File: config.mk
export PLATFORM = asap7
export DESIGN_NAME = stopwatch_lap_control
export DESIGN_NICKNAME = d
export VERILOG_FILES = /design/src/rtl/stopwatch_lap_control.sv
export SDC_FILE = /design/constraint.sdc
export NUM_CORES = 1
export LEC_CHECK = 0
export BUFFER_PORTS_ARGS = -buffer_cell BUFx2_ASAP7_75t_R
export CAP_MARGIN = 15
export CORE_MARGIN = 2.5
export CORE_UTILIZATION = 29
export CORNER = TC
export CTS_BUF_LIST = BUFx8_ASAP7_75t_R BUFx16f_ASAP7_75t_R
export CTS_CLUSTER_SIZE = 30
export DETAILED_ROUTE_END_ITERATION = 6
export PLACE_DENSITY = 0.61
export RECOVER_POWER = 50
export SYNTH_ARGS = -nofsm -noshare
export SYNTH_HDL_FRONTEND = slang
export SYNTH_SLANG_ARGS = --single-unit
File: constraint.sdc
# times in ps, capacitances in fF
create_clock -name i_clk -period 280 [get_ports i_clk]
set_input_delay 28 -clock i_clk [delete_from_list [all_inputs] [get_ports i_clk]]
set_output_delay 28 -clock i_clk [all_outputs]
set_load 10 [all_outputs]
File: src/rtl/stopwatch_lap_control.sv
// Run/pause/lap/set controller for a cascade of N_UNITS digit counters.
// Detects button edges, prescales the base tick and drives the per-unit
// up/down strobes. In SET mode it drives the strobe of the unit under the cursor.
// Ports:
//   i_clk, i_rst          clock, asynchronous active-high reset
//   i_startstop..i_right  debounced level buttons (edge-detected internally)
//   i_carry[N_UNITS]      per-unit terminal-value flags from the counters
//   o_up/o_down[N_UNITS]  combinational per-unit increment/decrement strobes
//   o_clear               registered one-cycle clear, first IDLE cycle
//   o_hold/o_run/o_setmode  registered state decodes (LAP / RUN|LAP / SET)
//   o_cursor[CW]          unit selected in SET
//   o_overflow            combinational pulse on full-cascade wrap
module stopwatch_lap_control #(
    parameter int unsigned N_UNITS     = 4,
    parameter int unsigned TICK_DIV    = 1,
    parameter int unsigned STOP_ON_OVF = 0,
    localparam int unsigned CW         = $clog2(N_UNITS)
) (
    input  logic               i_clk,
    input  logic               i_rst,
    input  logic               i_startstop,
    input  logic               i_lap,
    input  logic               i_clear,
    input  logic               i_set,
    input  logic               i_up,
    input  logic               i_down,
    input  logic               i_left,
    input  logic               i_right,
    input  logic [N_UNITS-1:0] i_carry,
    output logic [N_UNITS-1:0] o_up,
    output logic [N_UNITS-1:0] o_down,
    output logic               o_clear,
    output logic               o_hold,
    output logic               o_run,
    output logic               o_setmode,
    output logic [CW-1:0]      o_cursor,
    output logic               o_overflow
);

    localparam int unsigned PCW     = (TICK_DIV > 1) ? $clog2(TICK_DIV) : 1;
    localparam int unsigned NB      = 8;
    localparam bit          STOP_EN = (STOP_ON_OVF != 0);

    typedef enum logic [2:0] {
        S_IDLE  = 3'd0,
        S_RUN   = 3'd1,
        S_LAP   = 3'd2,
        S_PAUSE = 3'd3,
        S_SET   = 3'd4
    } state_t;

    state_t             state_q, state_d;
    logic [PCW-1:0]     pc_q, pc_d;
    logic [CW-1:0]      cursor_q, cursor_d;
    logic [NB-1:0]      btn_q;
    logic [NB-1:0]      btn_w;
    logic [NB-1:0]      ev;
    logic               clear_q, clear_d;
    logic               hold_q, run_q, setmode_q;
    logic               running, tick;
    logic [N_UNITS-1:0] carry_pref;

    // Event = button high while its previous sample was low
    assign btn_w = {i_right, i_left, i_down, i_up, i_set, i_clear, i_lap, i_startstop};
    assign ev    = btn_w & ~btn_q;

    assign running    = (state_q == S_RUN) || (state_q == S_LAP);
    assign tick       = running && (pc_q == PCW'(TICK_DIV - 1));
    assign o_overflow = tick && (&i_carry);

    // carry_pref[k] = AND of all lower carries (unit 0 always enabled)
    always_comb begin
        logic acc;
        acc = 1'b1;
        for (int k = 0; k < int'(N_UNITS); k++) begin
            carry_pref[k] = acc;
            acc           = acc & i_carry[k];
        end
    end

    // Strobes: cascade on tick while running, single cursor pulse in SET
    always_comb begin
        o_up   = '0;
        o_down = '0;
        if (tick) begin
            o_up = carry_pref;
        end else if (state_q == S_SET) begin
            if (ev[4] && !ev[5]) o_up   = N_UNITS'(1) << cursor_q;
            if (ev[5] && !ev[4]) o_down = N_UNITS'(1) << cursor_q;
        end
    end

    // Next state, prescaler and cursor
    always_comb begin
        state_d  = state_q;
        pc_d     = pc_q;
        cursor_d = cursor_q;
        clear_d  = 1'b0;

        if (running) begin
            pc_d = tick ? '0 : pc_q + PCW'(1);
        end

        case (state_q)
            S_IDLE: begin
                pc_d = '0;
                if (ev[0])      state_d = S_RUN;
                else if (ev[3]) state_d = S_SET;
                else if (ev[2]) clear_d = 1'b1;
            end
            S_RUN: begin
                if (ev[0])      state_d = S_PAUSE;
                else if (ev[1]) state_d = S_LAP;
            end
            S_LAP: begin
                if (ev[0])      state_d = S_PAUSE;
                else if (ev[1]) state_d = S_RUN;
            end
            S_PAUSE: begin
                if (ev[2]) begin
                    state_d = S_IDLE;
                    clear_d = 1'b1;
                    pc_d    = '0;
                end else if (ev[0]) begin
                    state_d = S_RUN;
                end else if (ev[3]) begin
                    state_d = S_SET;
                end
            end
            S_SET: begin
                if (ev[3]) state_d = S_PAUSE;
                if (ev[6] && !ev[7]) begin
                    cursor_d = (cursor_q == CW'(N_UNITS - 1)) ? '0 : cursor_q + CW'(1);
                end else if (ev[7] && !ev[6]) begin
                    cursor_d = (cursor_q == '0) ? CW'(N_UNITS - 1) : cursor_q - CW'(1);
                end
            end
            default: state_d = S_IDLE;
        endcase

        // Full-cascade wrap may stop the watch, overriding other events
        if (STOP_EN && o_overflow) state_d = S_PAUSE;
    end

    // State, prescaler, cursor, button history and registered outputs
    always_ff @(posedge i_clk or posedge i_rst) begin
        if (i_rst) begin
            state_q   <= S_IDLE;
            pc_q      <= '0;
            cursor_q  <= '0;
            btn_q     <= '0;
            clear_q   <= 1'b0;
            hold_q    <= 1'b0;
            run_q     <= 1'b0;
            setmode_q <= 1'b0;
        end else begin
            state_q   <= state_d;
            pc_q      <= pc_d;
            cursor_q  <= cursor_d;
            btn_q     <= btn_w;
            clear_q   <= clear_d;
            hold_q    <= (state_d == S_LAP);
            run_q     <= (state_d == S_RUN) || (state_d == S_LAP);
            setmode_q <= (state_d == S_SET);
        end
    end

    assign o_clear   = clear_q;
    assign o_hold    = hold_q;
    assign o_run     = run_q;
    assign o_setmode = setmode_q;
    assign o_cursor  = cursor_q;

endmodule

==> results of run 1 <==
[final timing paths]
kind	to	startpoint
max in group asynchronous	btn_q[0]	i_rst
setup reg to reg	o_run	state_q[1]
hold reg to reg	o_clear	btn_q[2]
hold / removal	btn_q[1]	i_lap
min in group asynchronous	o_hold	i_rst
setup / recovery	o_down[1]	state_q[0]
[state kept, by name, summed over array words and instances, names as in the netlist]
name       cells
btn_q          8
o_setmode      1
state_q        2
pc_q           1
o_run          1
o_cursor       2
o_clear        1
o_hold         1
[worst max-delay path, delay by kind of cell (launching register included)]
family	cells	cell delay (ps)
flops	1	66
xor+xnor	1	31
simple gates	3	102
buf+inv	2	31
[repair_timing]
action	in CTS	in global routing
endpoints found under the hold margin	8	0
endpoints found under the setup margin	9	9
hold buffers	8	0
resized for setup	29	0
setup buffers	6	5
pin swaps	2	3
[area by class of cell]
type	instances	area [um2]	share of cell area
Timing Repair Buffer	50	4.48	0.223
Clock inverter	1	0.0437	0.00218
Multi-Input combinational cell	55	5.89	0.293
Inverter	12	0.554	0.0276
Sequential cell	17	6.44	0.321
Clock buffer	3	0.525	0.0261
Tie cell	17	0.744	0.0370
Tap cell	48	1.40	0.0697
[through the flow]
stage,utilization,power [W],cell area [um2],hold WS (ps),setup slack [ps]
6_report,0.463,0.000416,20.1,4.27,-23.1
5_1_grt,0.463,0.000430,20.1,3.57,-30.5
4_1_cts,0.456,0.000411,19.8,4.15,-22.4
3_5_place_dp,0.400,0.000315,17.4,35.5,12.7
3_3_place_gp,0.400,0.000313,17.4,35.3,16.8
2_1_floorplan,-,0.000276,13.9,17.6,7.27
[cell families after synthesis]
family                 synth area share
AND/OR/NAND/NOR                   0.217
AO/OA/AOI/OAI                     0.174
flip-flops                        0.489
buffers and inverters            0.0664
XOR/XNOR                         0.0509
other                           0.00332
[cell usage in the layout (no fill, tap or decap), types with 3 or more instances in the layout]
master and count:
BUFx2 27, DFFASRHQNx1 17, TIEHIx1 17, BUFx3 14, INVx1 11, BUFx6f 8, AND2x2 7, NAND2x1 6
AND3x1 6, AO21x1 5, AO32x1 4, AOI21x1 3, AO22x1 3, AND4x1 3, NOR2x1 3, BUFx8 3
[per-layer routing]
layer  wire length, um  vias to the layer above
M1                   -                      412
M2                 115                      557
M3                 145                       63
M4                  39                       13
M5                  11                        0
M6                   0                        0
M7                   0                        -
[power groups by stage]
| stage | clock network [W] | registers [W] | logic, W |
|---|---|---|---|
| final | 0.0000602 | 0.0000925 | 0.000263 |
| after detailed placement | 0 | 0.0000962 | 0.000218 |
| after global placement | 0 | 0.0000956 | 0.000217 |
| after floorplan | 0 | 0.0000945 | 0.000182 |
| after CTS | 0.0000603 | 0.0000949 | 0.000255 |
| after global routing | 0.0000629 | 0.0000937 | 0.000273 |
==> impl_metrics.json, run 1 <==
{
  "outcome": "finished with violations",
  "violations": "negative setup slack",
  "worstPathCellList": "XOR2x1, AND3x2, INVx2, AND4x1, AND4x2, BUFx6f",
  "cts_buffers": 3,
  "arrival_ps": 275,
  "tritoncts": "built",
  "grt_overflow": 0,
  "rows": 24,
  "hp-class": "input pin to flop",
  "wl_per_cell_um": 1.53,
  "combPwrFrac": 0.633,
  "drc": 0,
  "synth_most_common_cell": "DFFASRHQNx1",
  "clkSinkCount": 17,
  "design.core.area_um2": 43.4,
  "startpoint_type": "flop",
  "fin_nets": 170,
  "yosys_warnings": 1,
  "synthTopCellsByCount": "17 x DFFASRHQNx1, 10 x INVx1, 8 x AND2x2, 7 x AND3x1, 6 x NAND2x1",
  "p_int_w": 0.000233,
  "dp_cells": 181,
  "syn_inst": 88,
  "finalSetupTns_ps": -86.0,
  "max_cap_viol_count": 0,
  "grt_pass1_vias": 1044,
  "use_m2": 0.0568,
  "antenna_left": 0,
  "syn_area_per_cell_um2": 0.150,
  "drv_slew": 0,
  "path_max_fanout": 4,
  "grt_pass1_wl_um": 503,
  "worst_slew_pin_slew_ps": 141,
  "ys_types": 26,
  "worst_setup_path_end_kind": "output pin",
  "clockPowerShare": 0.145,
  "ir_worst_vdd_mv": 3.39,
  "clk_path_buf_depth": 2,
  "final.setup.worst_slack_ps": -23.1,
  "netlist_area_um2": 13.2,
  "ys_seq_area_frac": 0.489,
  "use_m4": 0.0166,
  "post-route-period-util": 1.08,
  "switching_share": 0.439,
  "grtUsageTotal": 0.0281,
  "p_seq_frac": 0.223,
  "grt-busiest-layer": "M2",
  "power_switching_w": 0.000182,
  "initial_core_util": 0.304,
  "port_buffers": 28,
  "dp_hpwl_um": 254,
  "wl_um": 311,
  "clock_skew_ps": 1.32,
  "htreeDepth": 1,
  "n_antenna_cell": 0,
  "die_y_um": 11.7,
  "slew_headroom": 0.560,
  "firstDrtPassIters": 2,
  "setup_viol": 6,
  "powerDensity_nw_per_um2": 20700,
  "report.final.hold_viol_count": 0,
  "routed_via_density": 5.15,
  "synth_area_leaders": "DFFASRHQNx1 49%, AND2x2 5.3%, AND3x1 4.6%",
  "clkLatencyLatePin_ps": 44,
  "rsz0062_at_grt": "true",
  "die-area_um2": 138,
  "area_delta_synth_final_pct": 52.3,
  "crit_path_top_delay_cell": "DFFASRHQNx1",
  "crit_required_ps": 252,
  "synthFlopType": "DFFASRHQNx1",
  "fmax_ghz": 3.30,
  "min_period_ps": 303,
  "yosysTopAreaCellShare": 0.489,
  "p_leak_nw": 16.0,
  "grt_max_degree": 18,
  "r2r_cells": 7,
  "worst-setup-path-type": "flop to output pin",
  "synth_top_area_cell": "DFFASRHQNx1",
  "synthArstFlopShare": 1.00,
  "drive_gt1_frac": 0.477,
  "io_pins": 29,
  "worstHoldPathCells": 2,
  "slowest_delay_ps": 66,
  "finalNonFillerCells": 203,
  "r2r_slack_ps": 22,
  "die_w_um": 11.7,
  "clk_pin_slew_ps": 14,
  "vias": 1045,
  "drt_iter0_drc": 54,
  "cts_root_buffer": "BUFx8",
  "fill_cells": 239,
  "routabilityCongestion": 0.542,
  "ys_ff_latch": 17,
  "grt_use_m3": 0.0555
}
Note: power is estimated with default switching activity, not from simulation.
==> run 2, diff against run 1 <==
--- a/config.mk
+++ b/config.mk
@@ -13,8 +13,9 @@
 export CTS_BUF_LIST = BUFx8_ASAP7_75t_R BUFx16f_ASAP7_75t_R
 export CTS_CLUSTER_SIZE = 30
 export DETAILED_ROUTE_END_ITERATION = 6
-export PLACE_DENSITY = 0.61
+export PLACE_DENSITY = 0.63
 export RECOVER_POWER = 50
+export SLEW_MARGIN = 20
 export SYNTH_ARGS = -nofsm -noshare
 export SYNTH_HDL_FRONTEND = slang
 export SYNTH_SLANG_ARGS = --single-unit
==> constraint.sdc (replaced) <==
# times in ps, capacitances in fF
create_clock -name i_clk -period 250 [get_ports i_clk]
set_input_delay 25 -clock i_clk [delete_from_list [all_inputs] [get_ports i_clk]]
set_output_delay 25 -clock i_clk [all_outputs]
set_load 10 [all_outputs]
==> run 2 against run 1 <==
The flow still finishes with violations (negative setup slack). Combinational power increased by 15%. Wire length rose by 1.6%. Cell count unchanged. Clock-buffer cell count unchanged. Power up 15%.
==> impl_metrics.json, run 2 (synthesis gave the netlist of run 1 again) <==
{
  "area_delta_synth_final_pct": 54.9,
  "slowest_delay_ps": 66,
  "wl_um": 316,
  "die-area_um2": 138,
  "violations": "negative setup slack",
  "rsz0062_at_grt": "true",
  "drc": 0,
  "min_to": "btn_q[1]",
  "finalNonFillerCells": 203,
  "io_pins": 29,
  "worstHoldPathCells": 2,
  "n_antenna_cell": 0,
  "fmax_ghz": 3.35,
  "setup_viol": 9,
  "outcome": "finished with violations",
  "multi_input_area_um2": 5.93,
  "dp_hpwl_um": 256,
  "worst_slew_pin_slew_ps": 148,
  "layout_commonest_cell": "BUFx2",
  "cts_buffers": 3,
  "die_w_um": 11.7,
  "regMostFlops": "btn_q",
  "r2r_slack_ps": 4,
  "clock_skew_ps": 2.13,
  "initial_core_util": 0.304,
  "arrival_ps": 273,
  "routed_via_density": 5.08,
  "grtUsageTotal": 0.0281,
  "powerDensity_nw_per_um2": 23400,
  "drive_gt1_frac": 0.523,
  "clkLatencyLatePin_ps": 44,
  "wl_m2_um": 129,
  "fill_cells": 233,
  "routabilityCongestion": 0.538,
  "crit_required_ps": 225,
  "vias": 1032,
  "slew_headroom": 0.538,
  "crit_path_top_delay_cell": "DFFASRHQNx1",
  "grt_overflow": 0,
  "tritoncts": "built",
  "r2r-start": "state_q[1]",
  "design.core.area_um2": 43.4,
  "fin_nets": 170,
  "final.setup.worst_slack_ps": -48.4,
  "wl_m4_um": 30,
  "min_from": "i_lap",
  "largest_register_ffs": 8,
  "worstPathCellList": "XOR2x1, AND3x2, INVx2, AND4x1, AND4x2, BUFx6f",
  "clk_pin_slew_ps": 15,
  "dp_cells": 185,
  "finalSetupTns_ps": -314,
  "drv_slew": 0,
  "place_ws_ps": -12.8,
  "post-route-period-util": 1.19,
  "p_leak_nw": 16.9,
  "drt_iter0_drc": 31,
  "firstDrtPassIters": 2,
  "clkSinkCount": 17,
  "report.final.hold_viol_count": 0,
  "r2r-end": "o_run",
  "cts_root_buffer": "BUFx8",
  "max_cap_viol_count": 0,
  "wl_per_cell_um": 1.56,
  "hp-class": "input pin to flop",
  "path_max_fanout": 4,
  "worst-setup-path-type": "flop to output pin",
  "r2r_cells": 7,
  "htreeDepth": 1,
  "mostFrequentLayoutCells": "28 x BUFx2, 17 x DFFASRHQNx1, 17 x TIEHIx1, 12 x BUFx6f, 9 x BUFx3",
  "grt_max_degree": 18,
  "startpoint_type": "flop",
  "die_y_um": 11.7,
  "dr_wl_m3_um": 143,
  "worst_setup_path_end_kind": "output pin",
  "grt_pass1_vias": 1050,
  "clk_path_buf_depth": 2,
  "rows": 24,
  "min_period_ps": 298,
  "ir_worst_vdd_mv": 4.95,
  "antenna_left": 0,
  "port_buffers": 28,
  "layout.area.seq_um2": 6.44,
  "grt_pass1_wl_um": 504
}
==> run 2: cell count changes in the layout (fill, tap and decap cells not counted) <==
cell,delta
BUFx6f,+4
AND3x1,-2
INVx1,-4
INVx3,+1
AND3x2,+2
INVx2,+3
BUFx3,-5
AO21x1,-1
AO21x2,+1
BUFx2,+1
==> run 2: final cells by class <==
type / count / share of cell area
Timing Repair Buffer: 50 / 0.230
Clock buffer: 3 / 0.0257
Inverter: 12 / 0.0300
Multi-Input combinational cell: 55 / 0.291
Tap cell: 48 / 0.0686
Tie cell: 17 / 0.0364
Sequential cell: 17 / 0.316
Clock inverter: 1 / 0.00286
==> run 2: critical path, delay by kind of cell (launching register included) <==
kind	cells	cell delay [ps]
XOR/XNOR	1	30
AND/OR/NAND/NOR	3	100
buffers and inverters	2	30
flip-flops	1	66
==> run 2: where the power goes <==
group / switching (W) / internal [W]
Clock: 0.0000275 / 0.0000418
Combinational: 0.000167 / 0.000136
Sequential: 0.0000137 / 0.0000912
==> run 2: how the worst max path moves through the flow <==
stage | startpoint | cells past startpoint | slack [ps] | end
after floorplan | state_q[1] | 5 | -12 | o_down[1]
after global placement | state_q[0] | 6 | -10 | o_down[1]
after detailed placement | state_q[0] | 6 | -13 | o_down[1]
after CTS | state_q[1] | 6 | -48 | o_down[1]
after global routing | state_q[1] | 6 | -55 | o_down[1]
final | state_q[1] | 6 | -48 | o_down[1]
==> run 2: metrics by stage <==
| step | area (um2) | utilization | total power, W | hold slack, ps |
|---|---|---|---|---|
| after floorplan | 14.0 | - | 0.000311 | 14.6 |
| after global placement | 17.8 | 0.411 | 0.000366 | 32.3 |
| after detailed placement | 17.8 | 0.411 | 0.000368 | 32.2 |
| after CTS | 20.1 | 0.463 | 0.000469 | 0.449 |
| after global routing | 20.4 | 0.470 | 0.000494 | 0.598 |
| final | 20.4 | 0.470 | 0.000477 | 0.987 |
==> run 2: layer usage <==
layer  track usage  part of all wire  vias to the layer above
M3          0.0535              0.45                       52
M4          0.0140             0.095                       14
M6               0                 0                        0
M2          0.0592              0.41                      554
M1               -                 -                      412
M5          0.0107             0.044                        0
M7               0                 0                        -
==> run 2: repair_timing <==
item / CTS / global route
setup buffers: 4 / 1
setup endpoints to repair: 9 / 10
gates resized for setup: 30 / 5
hold endpoints to repair: 8 / 1
pin swaps: 7 / 8
hold buffers: 8 / 1
